<file path="src/rtl/btn_pkg.sv">
// Shared types and timing constants for the push-button pulse generator.
// Holds the repeat FSM state encoding plus board and simulation timing presets.
package btn_pkg;

  typedef enum logic [1:0] {
    IDLE   = 2'd0,
    DELAY  = 2'd1,
    REPEAT = 2'd2
  } rep_state_t;

  localparam int DEF_N_BTN    = 4;
  localparam int DEF_TICK_DIV = 100000;
  localparam int DEF_DEB_CNT  = 10;
  localparam int DEF_REP_DLY  = 500;
  localparam int DEF_REP_PER  = 100;

  // Short timing so a simulation exercises every path in a few hundred cycles
  localparam int SIM_TICK_DIV = 4;
  localparam int SIM_DEB_CNT  = 3;
  localparam int SIM_REP_DLY  = 8;
  localparam int SIM_REP_PER  = 4;

  function automatic int cnt_width(input int max_val);
    return (max_val > 1) ? $clog2(max_val) : 1;
  endfunction

endpackage

</file>
<file path="src/rtl/btn_channel.sv">
// One button channel: tick-sampled debounce followed by the press/repeat/release FSM.
// Pulses are registered in the same edge that updates the debounced level.
module btn_channel
  import btn_pkg::*;
#(
  parameter int DEB_CNT = DEF_DEB_CNT,
  parameter int REP_DLY = DEF_REP_DLY,
  parameter int REP_PER = DEF_REP_PER
) (
  input  logic clk,
  input  logic rstn,
  input  logic tick,
  input  logic p,
  input  logic en,
  output logic level,
  output logic press,
  output logic rpt,
  output logic rel
);

  localparam int DW = cnt_width(DEB_CNT);
  localparam int RW = cnt_width((REP_DLY > REP_PER) ? REP_DLY : REP_PER);
  localparam logic [DW-1:0] DEB_LAST = DW'(DEB_CNT - 1);
  localparam logic [RW-1:0] DLY_LAST = RW'(REP_DLY - 1);
  localparam logic [RW-1:0] PER_LAST = RW'(REP_PER - 1);

  logic          level_reg, level_next;
  logic [DW-1:0] dcnt_reg, dcnt_next;
  logic [RW-1:0] rcnt_reg, rcnt_next;
  rep_state_t    state_reg, state_next;
  logic          press_reg, press_next;
  logic          rpt_reg, rpt_next;
  logic          rel_reg, rel_next;
  logic          rise, fall;

  always_comb begin
    level_next = level_reg;
    dcnt_next  = dcnt_reg;
    if (tick) begin
      if (p == level_reg) begin
        dcnt_next = '0;
      end else if (dcnt_reg == DEB_LAST) begin
        level_next = ~level_reg;
        dcnt_next  = '0;
      end else begin
        dcnt_next = dcnt_reg + 1'b1;
      end
    end
  end

  // Edges are taken from the next level so pulses line up with btn_level
  assign rise = level_next & ~level_reg;
  assign fall = ~level_next & level_reg;

  always_comb begin
    state_next = state_reg;
    rcnt_next  = rcnt_reg;
    press_next = 1'b0;
    rpt_next   = 1'b0;
    rel_next   = 1'b0;
    if (!en) begin
      state_next = IDLE;
      rcnt_next  = '0;
    end else if (fall) begin
      rel_next   = 1'b1;
      state_next = IDLE;
      rcnt_next  = '0;
    end else begin
      case (state_reg)
        IDLE: begin
          if (rise) begin
            press_next = 1'b1;
            rpt_next   = 1'b1;
            rcnt_next  = '0;
            state_next = DELAY;
          end
        end
        DELAY: begin
          if (tick) begin
            if (rcnt_reg == DLY_LAST) begin
              rpt_next   = 1'b1;
              rcnt_next  = '0;
              state_next = REPEAT;
            end else begin
              rcnt_next = rcnt_reg + 1'b1;
            end
          end
        end
        REPEAT: begin
          if (tick) begin
            if (rcnt_reg == PER_LAST) begin
              rpt_next  = 1'b1;
              rcnt_next = '0;
            end else begin
              rcnt_next = rcnt_reg + 1'b1;
            end
          end
        end
        default: begin
          state_next = IDLE;
          rcnt_next  = '0;
        end
      endcase
    end
  end

  always_ff @(posedge clk) begin
    if (!rstn) begin
      level_reg <= 1'b0;
      dcnt_reg  <= '0;
      rcnt_reg  <= '0;
      state_reg <= IDLE;
      press_reg <= 1'b0;
      rpt_reg   <= 1'b0;
      rel_reg   <= 1'b0;
    end else begin
      level_reg <= level_next;
      dcnt_reg  <= dcnt_next;
      rcnt_reg  <= rcnt_next;
      state_reg <= state_next;
      press_reg <= press_next;
      rpt_reg   <= rpt_next;
      rel_reg   <= rel_next;
    end
  end

  assign level = level_reg;
  assign press = press_reg;
  assign rpt   = rpt_reg;
  assign rel   = rel_reg;

endmodule

</file>
<file path="src/rtl/btn_pulse_gen.sv">
// Front-panel button conditioner: synchronises raw active-low buttons and
// shares one sample-tick prescaler across N_BTN debounce/repeat channels.
module btn_pulse_gen
  import btn_pkg::*;
#(
  parameter int N_BTN    = DEF_N_BTN,
  parameter int TICK_DIV = DEF_TICK_DIV,
  parameter int DEB_CNT  = DEF_DEB_CNT,
  parameter int REP_DLY  = DEF_REP_DLY,
  parameter int REP_PER  = DEF_REP_PER
) (
  input  logic             clk,
  input  logic             rstn,
  input  logic [N_BTN-1:0] btn_n,
  input  logic             en,
  output logic [N_BTN-1:0] btn_level,
  output logic [N_BTN-1:0] btn_press,
  output logic [N_BTN-1:0] btn_release,
  output logic [N_BTN-1:0] btn_rpt
);

  localparam int TW = cnt_width(TICK_DIV);
  localparam logic [TW-1:0] TICK_LAST = TW'(TICK_DIV - 1);

  logic [N_BTN-1:0] sync1_reg, sync2_reg;
  logic [TW-1:0]    pcnt_reg;
  logic             tick;
  logic [N_BTN-1:0] p;

  // Synchroniser resets to "released" so reset never looks like a press
  always_ff @(posedge clk) begin
    if (!rstn) begin
      sync1_reg <= '1;
      sync2_reg <= '1;
    end else begin
      sync1_reg <= btn_n;
      sync2_reg <= sync1_reg;
    end
  end

  assign p    = ~sync2_reg;
  assign tick = (pcnt_reg == TICK_LAST);

  always_ff @(posedge clk) begin
    if (!rstn) begin
      pcnt_reg <= '0;
    end else if (tick) begin
      pcnt_reg <= '0;
    end else begin
      pcnt_reg <= pcnt_reg + 1'b1;
    end
  end

  for (genvar gi = 0; gi < N_BTN; gi++) begin : g_chan
    btn_channel #(
      .DEB_CNT (DEB_CNT),
      .REP_DLY (REP_DLY),
      .REP_PER (REP_PER)
    ) u_chan (
      .clk   (clk),
      .rstn  (rstn),
      .tick  (tick),
      .p     (p[gi]),
      .en    (en),
      .level (btn_level[gi]),
      .press (btn_press[gi]),
      .rpt   (btn_rpt[gi]),
      .rel   (btn_release[gi])
    );
  end

endmodule

</file>
<file path="config.mk">
export PLATFORM = asap7
export DESIGN_NAME = btn_pulse_gen
export DESIGN_NICKNAME = d
export VERILOG_FILES = /design/src/rtl/btn_pkg.sv /design/src/rtl/btn_channel.sv /design/src/rtl/btn_pulse_gen.sv
export SDC_FILE = /design/constraint.sdc
export NUM_CORES = 1
export LEC_CHECK = 0
export ABC_CLOCK_PERIOD_IN_PS = 520
export BUFFER_PORTS_ARGS = -buffer_cell BUFx2_ASAP7_75t_R
export CORE_MARGIN = 2
export CORE_UTILIZATION = 57
export CORNER = WC
export CTS_BUF_LIST = BUFx2_ASAP7_75t_R
export DETAILED_ROUTE_END_ITERATION = 10
export PLACE_DENSITY = 0.76
export SYNTH_ARGS = -nofsm -noshare
export SYNTH_HDL_FRONTEND = slang
export SYNTH_SLANG_ARGS = --single-unit
</file>
<file path="constraint.sdc">
# times in ps, capacitances in fF
create_clock -name clk -period 520 [get_ports clk]
set_input_delay 78 -clock clk [delete_from_list [all_inputs] [get_ports clk]]
set_output_delay 78 -clock clk [all_outputs]
set_load 5 [all_outputs]
</file>
---- Yosys cells after proc, flatten, opt, wreduce, memory -nomap -nowiden ----
Cells that the tools add are included.
word-level totals
  register bits after elaboration ......... 101
  input bits .............................. 7
  logic and storage cells ................. 218
cells by class
  $add $sub $neg .......................... 9
  equality and inequality tests ........... 41
  muxes and demuxes ....................... 88
  bitwise gates (word level) .............. 27
  reduce and logical (&&, ||, !) cells .... 22
operators with widths
  operator                 count
  $mux W9                  20
  $pmux W9 S3              4
  $add A9 B1 Y9 const B    4
  $eq A9 B7 Y1 const B     4
  $eq A9 B9 Y1 const B     4
  $mux W1                  36
  $mux W4                  8
  $mux W2                  12
  $pmux W2 S3              4
  $ne A2 B1 Y1 const B     10
  $not A1 Y1               18
  $add A17 B1 Y17 const B  1
  $eq A17 B17 Y1 const B   1
  $add A4 B1 Y4 const B    4
  $eq A4 B4 Y1 const B     4
  $reduce_and A4 Y1        4
  $reduce_or A4 Y1         4
  $ne A2 B2 Y1 const B     6
  $pmux W1 S3              4
  $reduce_and A3 Y1        4
  $reduce_or A3 Y1         4
  $and A1 B1 Y1            8
  $eq A2 B1 Y1 const B     4
  $eq A2 B2 Y1 const B     4
  5 further kinds          11

---- Logic depth before layout (Yosys ltp) ----
Gate-level depths: netlist of the first run.
  depth after elaboration ................. 7
  depth in mapped cells ................... 9
  depth with buffers taken out ............ 6

---- Modules after synthesis ----
From an unflattened synthesis of the first run, not the netlist that was laid out.
second synthesis, totals
  cells, all modules ...................... 630
  area, all modules ....................... 77.536 µm²
modules (own cells, without submodules)
  module         times used  cells each  area an instance (µm²)  sequential area each (µm²)
  btn_channel    4           132         15.674                  5.540
  btn_pulse_gen  1           102         14.842                  7.290

---- Least setup slack after synthesis of the first run ----
Ideal clock, no wire load.
  path type ............................... reg-to-reg
  start ................................... reg pcnt_reg[0]
  end ..................................... reg pcnt_reg[16]
  setup time .............................. 28.2 ps
  arrival ................................. 511.4 ps
  required time ........................... 491.8 ps
  slack ................................... -19.6 ps
  stages on the path, launching flop included .. 7
  buffers on the path ..................... 0
  cell sequence ........................... DFFHQNx1 > OR5x1 > OR5x1 > OR3x2 > OR5x1 > XOR2x2 > AND2x2
between the ends
  longest elaborated chain between the ends .. 2
  elaborated cells between the ends (all ways) .. 3
  those cells by class .................... add/sub: 1; eq/ne: 1; reduce/logical: 1
ends and longest elaborated chain
  element                                                                  line                 RTL
  start: declaration                                                       btn_pulse_gen.sv:26  logic [TW-1:0] pcnt_reg;
  start signal: assignment                                                 btn_pulse_gen.sv:50  pcnt_reg <= pcnt_reg + 1'b1;
  parallel branches: the longest is 2 deep, another holds $add A17 B1 Y17  n/a
Parallel ways; which one is timed is not known.
A chain may end at the register's enable or synchronous reset.

---- Worst setup path after layout of the first run ----
  start ................................... reg pcnt_reg[10]
  end ..................................... reg g_chan[0].u_chan.rcnt_reg[1]
between the ends
  longest elaborated chain between the ends .. 5
  elaborated cells between the ends (all ways) .. 10
  those cells by class .................... eq/ne: 4; mux: 1; bitwise: 3; reduce/logical: 2
ends and longest elaborated chain
  element                                                                 line                                  RTL
  $eq A17 B17 Y1 (*)                                                      btn_pulse_gen.sv:42                   assign tick = (pcnt_reg == TICK_LAST);
  $mux W1                                                                 btn_channel.sv:39                     if (tick) begin
  $and A1 B1 Y1 or $not A1 Y1 (tied branches)                             btn_channel.sv:52, btn_channel.sv:53
  $ne A2 B1 Y1 (no source line) or $and A1 B1 Y1 (tied branches)          n/a
  $reduce_and A3 Y1 (no source line) or $reduce_or A3 Y1 (tied branches)  n/a
  end signal: assignment                                                  btn_channel.sv:119                    rcnt_reg <= rcnt_next;
  end: declaration                                                        btn_channel.sv:29                     logic [RW-1:0] rcnt_reg, rcnt_next;
Mark *: on every way between the ends. The rest lies on a longest branch, timed or not.

==> impl_metrics.json, run 1 <==
{
  "largest_register_ff_count": 36,
  "grt_max_degree": 34,
  "grt_pass1_wl_mm": 2.34,
  "hold_end": "sync1_reg[3]",
  "rsz0062_at_grt": "no",
  "finalHoldViolCount": 0,
  "nFillCells": 726,
  "yosys_warnings": 1,
  "firstDrtPassIters": 3,
  "fin_skew_ps": 14.5,
  "drv_cap": 0,
  "cts_sinks": 101,
  "die_width_um": 16.0,
  "gp_congestion": 0.561,
  "drtIter0Drc": 112,
  "yosys.area_share.adder_pct": 0,
  "place_ws_ps": 16.6,
  "antenna_left": 0,
  "synth_seq_area_share_pct": 36.1,
  "finalSetupViolCount": 0,
  "tightest_slew_ps": 209,
  "synth_cell_types": 37,
  "viasPerCell": 7.36,
  "crit_path_cell_trace": "OR2x2 > OR5x2 > BUFx2 > OR4x2 > OA21x2 > OA211x2 > OR2x2",
  "synthSimpleGateAreaFrac_pct": 32.4,
  "hp-class": "in2reg",
  "synth.avg_cell_area_sq_um": 0.121,
  "rr_worst_depth": 7,
  "crit_slowest_cell": "DFFHQNx1",
  "dp_hpwl_mm": 1.03,
  "ys_ff_latch": 101,
  "startpoint_type": "register",
  "status": "finished, final reports clean",
  "synth_nets": 684,
  "finalCritPeriodShare_pct": 98.3,
  "syn_inst": 677,
  "die_y_um": 16.0,
  "vias": 5770,
  "wl_mm": 1.41,
  "cp.required_ps": 631,
  "cp.arrival_ps": 622,
  "io_buffers": 22,
  "worst_slack_ps": 8.74,
  "fin_nets": 700,
  "gr-usage-all-layers_pct": 6.66,
  "core-area_sq_um": 138,
  "cts_tree": "done",
  "min_path_cells": 4,
  "cts-buffers-inserted": 9,
  "r2r-end": "g_chan[0].u_chan.rcnt_reg[1]",
  "crit_fanout": 11,
  "clk_pin_slew_ps": 69,
  "drive_gt1_share_pct": 35.2,
  "cpMostUsedCell": "OR2x2",
  "hold_start": "btn_n[3]",
  "cp_top_family": "simple AND/OR/NAND/NOR gates",
  "period_minus_slack_ps": 511,
  "first_global_vias": 5271,
  "post_drt_wl_per_cell_um": 1.79,
  "rows": 43,
  "crit_buf_inv": 1,
  "p_leak_nw": 1170,
  "start_util_pct": 59.2,
  "cts_root_buf": "BUFx2",
  "slew_viol_final": 0,
  "syn_area_sq_um": 81.7,
  "powerDensity_mw_per_mm2": 3130,
  "ctsLongestPathBuffers": 2,
  "fmaxAchievable_mhz": 1960,
  "r2r_setup_slack_ps": 9,
  "synth_comb_area_leader": "simple AND/OR/NAND/NOR gates",
  "grt.overflow.total": 0,
  "drc": 0,
  "ios": 23,
  "r2r-start": "pcnt_reg[10]",
  "fin_tns_setup_ps": 0,
  "slew_headroom_pct": 34.6,
  "clk_latency_ps": 112,
  "critPathCaptureType": "register",
  "synthXorXnorAreaFrac_pct": 3.93,
  "dieArea_sq_um": 255,
  "synth-compound-area-share_pct": 17.9,
  "area_growth_pct": 5.44,
  "irDropWorstVdd_mv": 1.38,
  "slowest_delay_ps": 105,
  "htreeDepth": 3,
  "antenna_cells": 0,
  "path_class": "reg2reg"
}
cells in the mapped netlist:
cell / n / area, sq um
DFFHQNx1: 101 / 29.5
INVx1: 85 / 3.72
AND3x1: 60 / 5.25
BUFx2: 49 / 3.57
OA21x2: 48 / 4.90
AND2x2: 43 / 3.76
NAND2x1: 35 / 3.06
AO21x1: 31 / 2.71
NOR2x1: 31 / 2.71
AND4x1: 25 / 2.55
OR2x2: 21 / 1.84
AND5x1: 20 / 2.33
OA211x2: 17 / 1.98
OR3x1: 15 / 1.31
XNOR2x2: 14 / 2.25
AO32x1: 12 / 1.40
OR4x1: 10 / 1.02
AOI21x1: 9 / 1.05
OAI21x1: 7 / 0.816
OR4x2: 6 / 0.700
OR5x1: 6 / 0.700
XOR2x2: 6 / 0.962
BUFx3: 5 / 0.437
NAND3x1: 4 / 0.642
AO22x1: 3 / 0.394
OA222x2: 2 / 0.350
OR5x2: 2 / 0.262
AND4x2: 1 / 0.117
AO211x2: 1 / 0.233
AO22x2: 1 / 0.146
AOI22x1: 1 / 0.146
BUFx6f: 1 / 0.146
OA221x2: 1 / 0.233
OA22x2: 1 / 0.146
OAI22x1: 1 / 0.146
OR2x4: 1 / 0.117
OR3x2: 1 / 0.102
where the power goes:
group	internal (W)	switching (W)	total, W
clock	0.0000184	0.0000583	0.0000767
sequential	0.000181	0.000000877	0.000182
combinational	0.00000456	0.00000549	0.0000110
total	0.000204	0.0000646	0.000270
cells by family after synthesis:
group,count (synthesis)
AO/OA/AOI/OAI,135
flip-flops,101
AND/OR/NAND/NOR,281
buffers and inverters,140
XOR/XNOR,20
metal layers:
| layer | wire (um) | global-route usage (%) | up-vias |
|---|---|---|---|
| M5 | 15 | 1.07 | 0 |
| M1 | - | - | 2366 |
| M6 | 0 | 0 | 0 |
| M2 | 558 | 15.0 | 3096 |
| M7 | 0 | 0 | - |
| M4 | 114 | 2.28 | 29 |
| M3 | 718 | 13.8 | 279 |
worst min-delay path, cell delays in order:
cell     delay [ps]
BUFx2            23
BUFx2            26
INVx1            11
NAND2x1          11
worst max-delay path by stage:
| stage | from | endpoint | slack (ps) | cells after the start |
|---|---|---|---|---|
| global route | pcnt_reg[9] | g_chan[2].u_chan.rpt | 1 | 8 |
| finish | pcnt_reg[10] | g_chan[0].u_chan.rcnt_reg[1] | 9 | 7 |
| global placement | pcnt_reg[9] | g_chan[0].u_chan.rcnt_reg[1] | 25 | 7 |
| detailed placement | pcnt_reg[9] | g_chan[0].u_chan.rcnt_reg[1] | 17 | 7 |
| CTS | pcnt_reg[9] | g_chan[0].u_chan.rcnt_reg[1] | 3 | 7 |
| floorplan | pcnt_reg[9] | g_chan[3].u_chan.rcnt_reg[4] | -5 | 8 |
layout make-up:
cell class	count	area, sq um	share of cell area (%)
repair buffers	60	4.55	5.28
inverters	85	3.72	4.32
clock inverters	6	0.394	0.457
clock buffers	10	0.729	0.847
flip-flops and latches	101	29.5	34.2
well taps	86	2.51	2.91
multi-input cells	436	44.8	52.0
per-stage QoR:
step / cell area, sq um / total power, W / hold WS, ps / utilization (%) / instances
2_1_floorplan: 81.7 / 0.000197 / 67.4 / - / 677
3_3_place_gp: 83.7 / 0.000199 / 68.5 / 60.7 / 756
3_5_place_dp: 83.7 / 0.000199 / 67.9 / 60.7 / 756
4_1_cts: 85.2 / 0.000271 / 0.244 / 61.7 / 777
5_1_grt: 86.1 / 0.000277 / 1.27 / 62.4 / 784
6_report: 86.1 / 0.000270 / 11.0 / 62.4 / 784
cell usage in the layout, fill, tap and decap left out, types with 2 or more instances in the layout:
cell type  instances
OR5x2              2
OR2x2             21
OA21x2            48
AND5x2             2
OR4x2              6
INVx2              4
AND3x1            60
NAND2x1           35
BUFx2             66
AND4x1            25
OA222x2            2
OR4x1             10
XNOR2x2           14
DFFHQNx1         101
AO22x1             3
AO21x1            31
NOR2x1            30
AND2x2            43
OAI21x1            7
BUFx3              2
AND5x1            18
OA211x2           17
AO32x1            11
XOR2x2             6
BUFx6f             2
NAND3x1            4
OR5x1              6
AOI21x1            9
INVx1             85
OR3x1             15
repair_timing:
action / CTS / global route
endpoints found under the hold margin: 4 / 2
resized for setup: 0 / 3
setup endpoints to repair: 0 / 8
setup buffers: 0 / 5
hold buffers: 5 / 2
No activity file was read; power rests on OpenSTA's default activity.
==> run 2: changes to the inputs <==
--- a/config.mk
+++ b/config.mk
@@ -7,12 +7,16 @@
 export LEC_CHECK = 0
 export ABC_CLOCK_PERIOD_IN_PS = 520
 export BUFFER_PORTS_ARGS = -buffer_cell BUFx2_ASAP7_75t_R
+export CELL_PAD_IN_SITES_DETAIL_PLACEMENT = 2
+export CELL_PAD_IN_SITES_GLOBAL_PLACEMENT = 2
 export CORE_MARGIN = 2
-export CORE_UTILIZATION = 57
+export CORE_UTILIZATION = 38
 export CORNER = WC
 export CTS_BUF_LIST = BUFx2_ASAP7_75t_R
 export DETAILED_ROUTE_END_ITERATION = 10
-export PLACE_DENSITY = 0.76
+export MAX_ROUTING_LAYER = M5
+export PLACE_DENSITY = 0.77
+export SETUP_SLACK_MARGIN = 20.0
 export SYNTH_ARGS = -nofsm -noshare
 export SYNTH_HDL_FRONTEND = slang
 export SYNTH_SLANG_ARGS = --single-unit
==> impl_metrics.json, run 2 (synthesized netlist as in run 1, its figures left out) <==
{
  "wl_mm": 1.84,
  "tightest_slew_ps": 145,
  "drc": 0,
  "grt_max_degree": 34,
  "dieArea_sq_um": 348,
  "first_global_vias": 6019,
  "r2r-start": "pcnt_reg[9]",
  "cts_sinks": 101,
  "dr_wl_m3_mm": 1.00,
  "htreeDepth": 3,
  "placed_area_sq_um": 84.7,
  "finalCritPeriodShare_pct": 97.6,
  "rsz0062_at_grt": "yes",
  "cp_top_family": "simple AND/OR/NAND/NOR gates",
  "top_layer": "M5",
  "p_seq_share_pct": 66.9,
  "rr_worst_depth": 6,
  "clk_latency_ps": 109,
  "vias": 5971,
  "grt_pass1_wl_mm": 2.87,
  "largest_register_ff_count": 36,
  "crit_buf_inv": 0,
  "drtIter0Drc": 74,
  "slowest_delay_ps": 106,
  "start_util_pct": 39.1,
  "drive_gt1_share_pct": 38.0,
  "r2r-end": "g_chan[3].u_chan.rcnt_reg[2]",
  "route.m4.wl_um": 71,
  "drt-m2-wl_um": 735,
  "drv_cap": 0,
  "viasPerCell": 7.16,
  "fin_skew_ps": 12.5,
  "critPathCaptureType": "register",
  "ios": 23,
  "antenna_left": 0,
  "core-area_sq_um": 209,
  "die_width_um": 18.7,
  "r2r_setup_slack_ps": 12,
  "pwr-share-comb_pct": 4.6,
  "crit_fanout": 4,
  "clk_pin_slew_ps": 76,
  "firstDrtPassIters": 4,
  "powerDensity_mw_per_mm2": 3050,
  "crit_slowest_cell": "DFFHQNx1",
  "rows": 53,
  "cts_tree": "done",
  "internal-power_w": 0.000204,
  "cts_root_buf": "BUFx2",
  "worstSetupPathDepth": 6,
  "final_common_cell": "DFFHQNx1",
  "p_switching_w": 0.0000671,
  "final_cells": 834,
  "fmaxAchievable_mhz": 1970,
  "crit_start": "pcnt_reg[9]",
  "crit_path_cell_trace": "OR2x2 > OR5x2 > OR5x1 > AOI22x1 > AND5x1 > OA21x2",
  "path_class": "reg2reg",
  "startpoint_type": "register",
  "place_ws_ps": 13.8,
  "layout_common_cells": "DFFHQNx1 (101), INVx1 (85), BUFx2 (85)",
  "ctsLongestPathBuffers": 2,
  "grt.overflow.total": 0,
  "post_drt_wl_per_cell_um": 2.20,
  "area_growth_pct": 9.25,
  "finalHoldViolCount": 0,
  "whs_ps": 31.8,
  "antenna_cells": 0,
  "gr-usage-all-layers_pct": 8.11,
  "die_y_um": 18.7,
  "cts-buffers-inserted": 9,
  "crit_path_end": "g_chan[3].u_chan.rcnt_reg[2]",
  "cp.arrival_ps": 595,
  "irDropWorstVdd_mv": 0.915,
  "design_area_sq_um": 89.2,
  "finalSetupViolCount": 0,
  "worst_slack_ps": 12.5,
  "period_minus_slack_ps": 508,
  "io_buffers": 22,
  "fin_nets": 731,
  "fin_tns_setup_ps": 0,
  "dp_hpwl_mm": 1.32,
  "p_leak_nw": 1240,
  "hp-class": "in2reg",
  "status": "finished, final reports clean",
  "gp_congestion": 0.571,
  "clkPwrFrac_pct": 28.5,
  "slew_viol_final": 0,
  "slew_headroom_pct": 54.8,
  "netSwitchingFraction_pct": 24.7,
  "dp.cells": 779,
  "cp.required_ps": 608
}
[run 2: routing by layer]
metal / global-route usage (%) / up-vias
M5: 1.03 / 0
M7: - / -
M6: - / 0
M2: 12.9 / 3365
M3: 14.2 / 149
M1: - / 2433
M4: 1.72 / 24
[run 2: cell type report]
cell class | count | area [sq um]
sequential | 101 | 29.5
inverter | 85 | 3.72
tap | 106 | 3.09
fill | 1349 | 119
multi-input combinational | 438 | 45.0
clock inverter | 6 | 0.408
clock buffer | 9 | 0.656
timing repair buffer | 89 | 6.88
[run 2: per-stage QoR]
stage | power, W | util (%)
after CTS | 0.000275 | 42.2
after global placement | 0.000199 | 40.6
after global routing | 0.000280 | 42.8
after floorplan | 0.000197 | -
after detailed placement | 0.000200 | 40.6
final | 0.000272 | 42.8
[run 2: worst min-delay path by stage]
stage                    to  slack, ps          from  cells after the start
2_1_floorplan  sync2_reg[0]         67  sync1_reg[0]                      1
3_3_place_gp   sync2_reg[0]         68  sync1_reg[0]                      1
3_5_place_dp   sync2_reg[1]         68  sync1_reg[1]                      1
4_1_cts        sync1_reg[1]         22      btn_n[1]                      5
5_1_grt        sync1_reg[0]         17      btn_n[0]                      5
6_report       sync1_reg[1]         32      btn_n[1]                      5
[run 2: repair_timing]
| item | 4_1_cts | 5_1_grt |
|---|---|---|
| hold buffers | 8 | 0 |
| endpoints found under the hold margin | 4 | 0 |
| setup endpoints to repair | 20 | 36 |
| pin swaps | 10 | 19 |
| setup buffers | 19 | 11 |
| gates resized for setup | 4 | 6 |
| gates cloned | 1 | 1 |
[run 2: power by group through the flow]
stage,registers (W),clock network (W),logic (W)
after detailed placement,0.000190,0,0.00000989
final,0.000182,0.0000776,0.0000124
after CTS,0.000182,0.0000809,0.0000122
after floorplan,0.000190,0,0.00000766
after global placement,0.000190,0,0.00000976
after global routing,0.000182,0.0000849,0.0000130
[run 2: tightest hold or removal path: cells and delay by family]
kind | cells | cell delay, ps
buffers and inverters | 4 | 87
AND/OR/NAND/NOR | 1 | 10
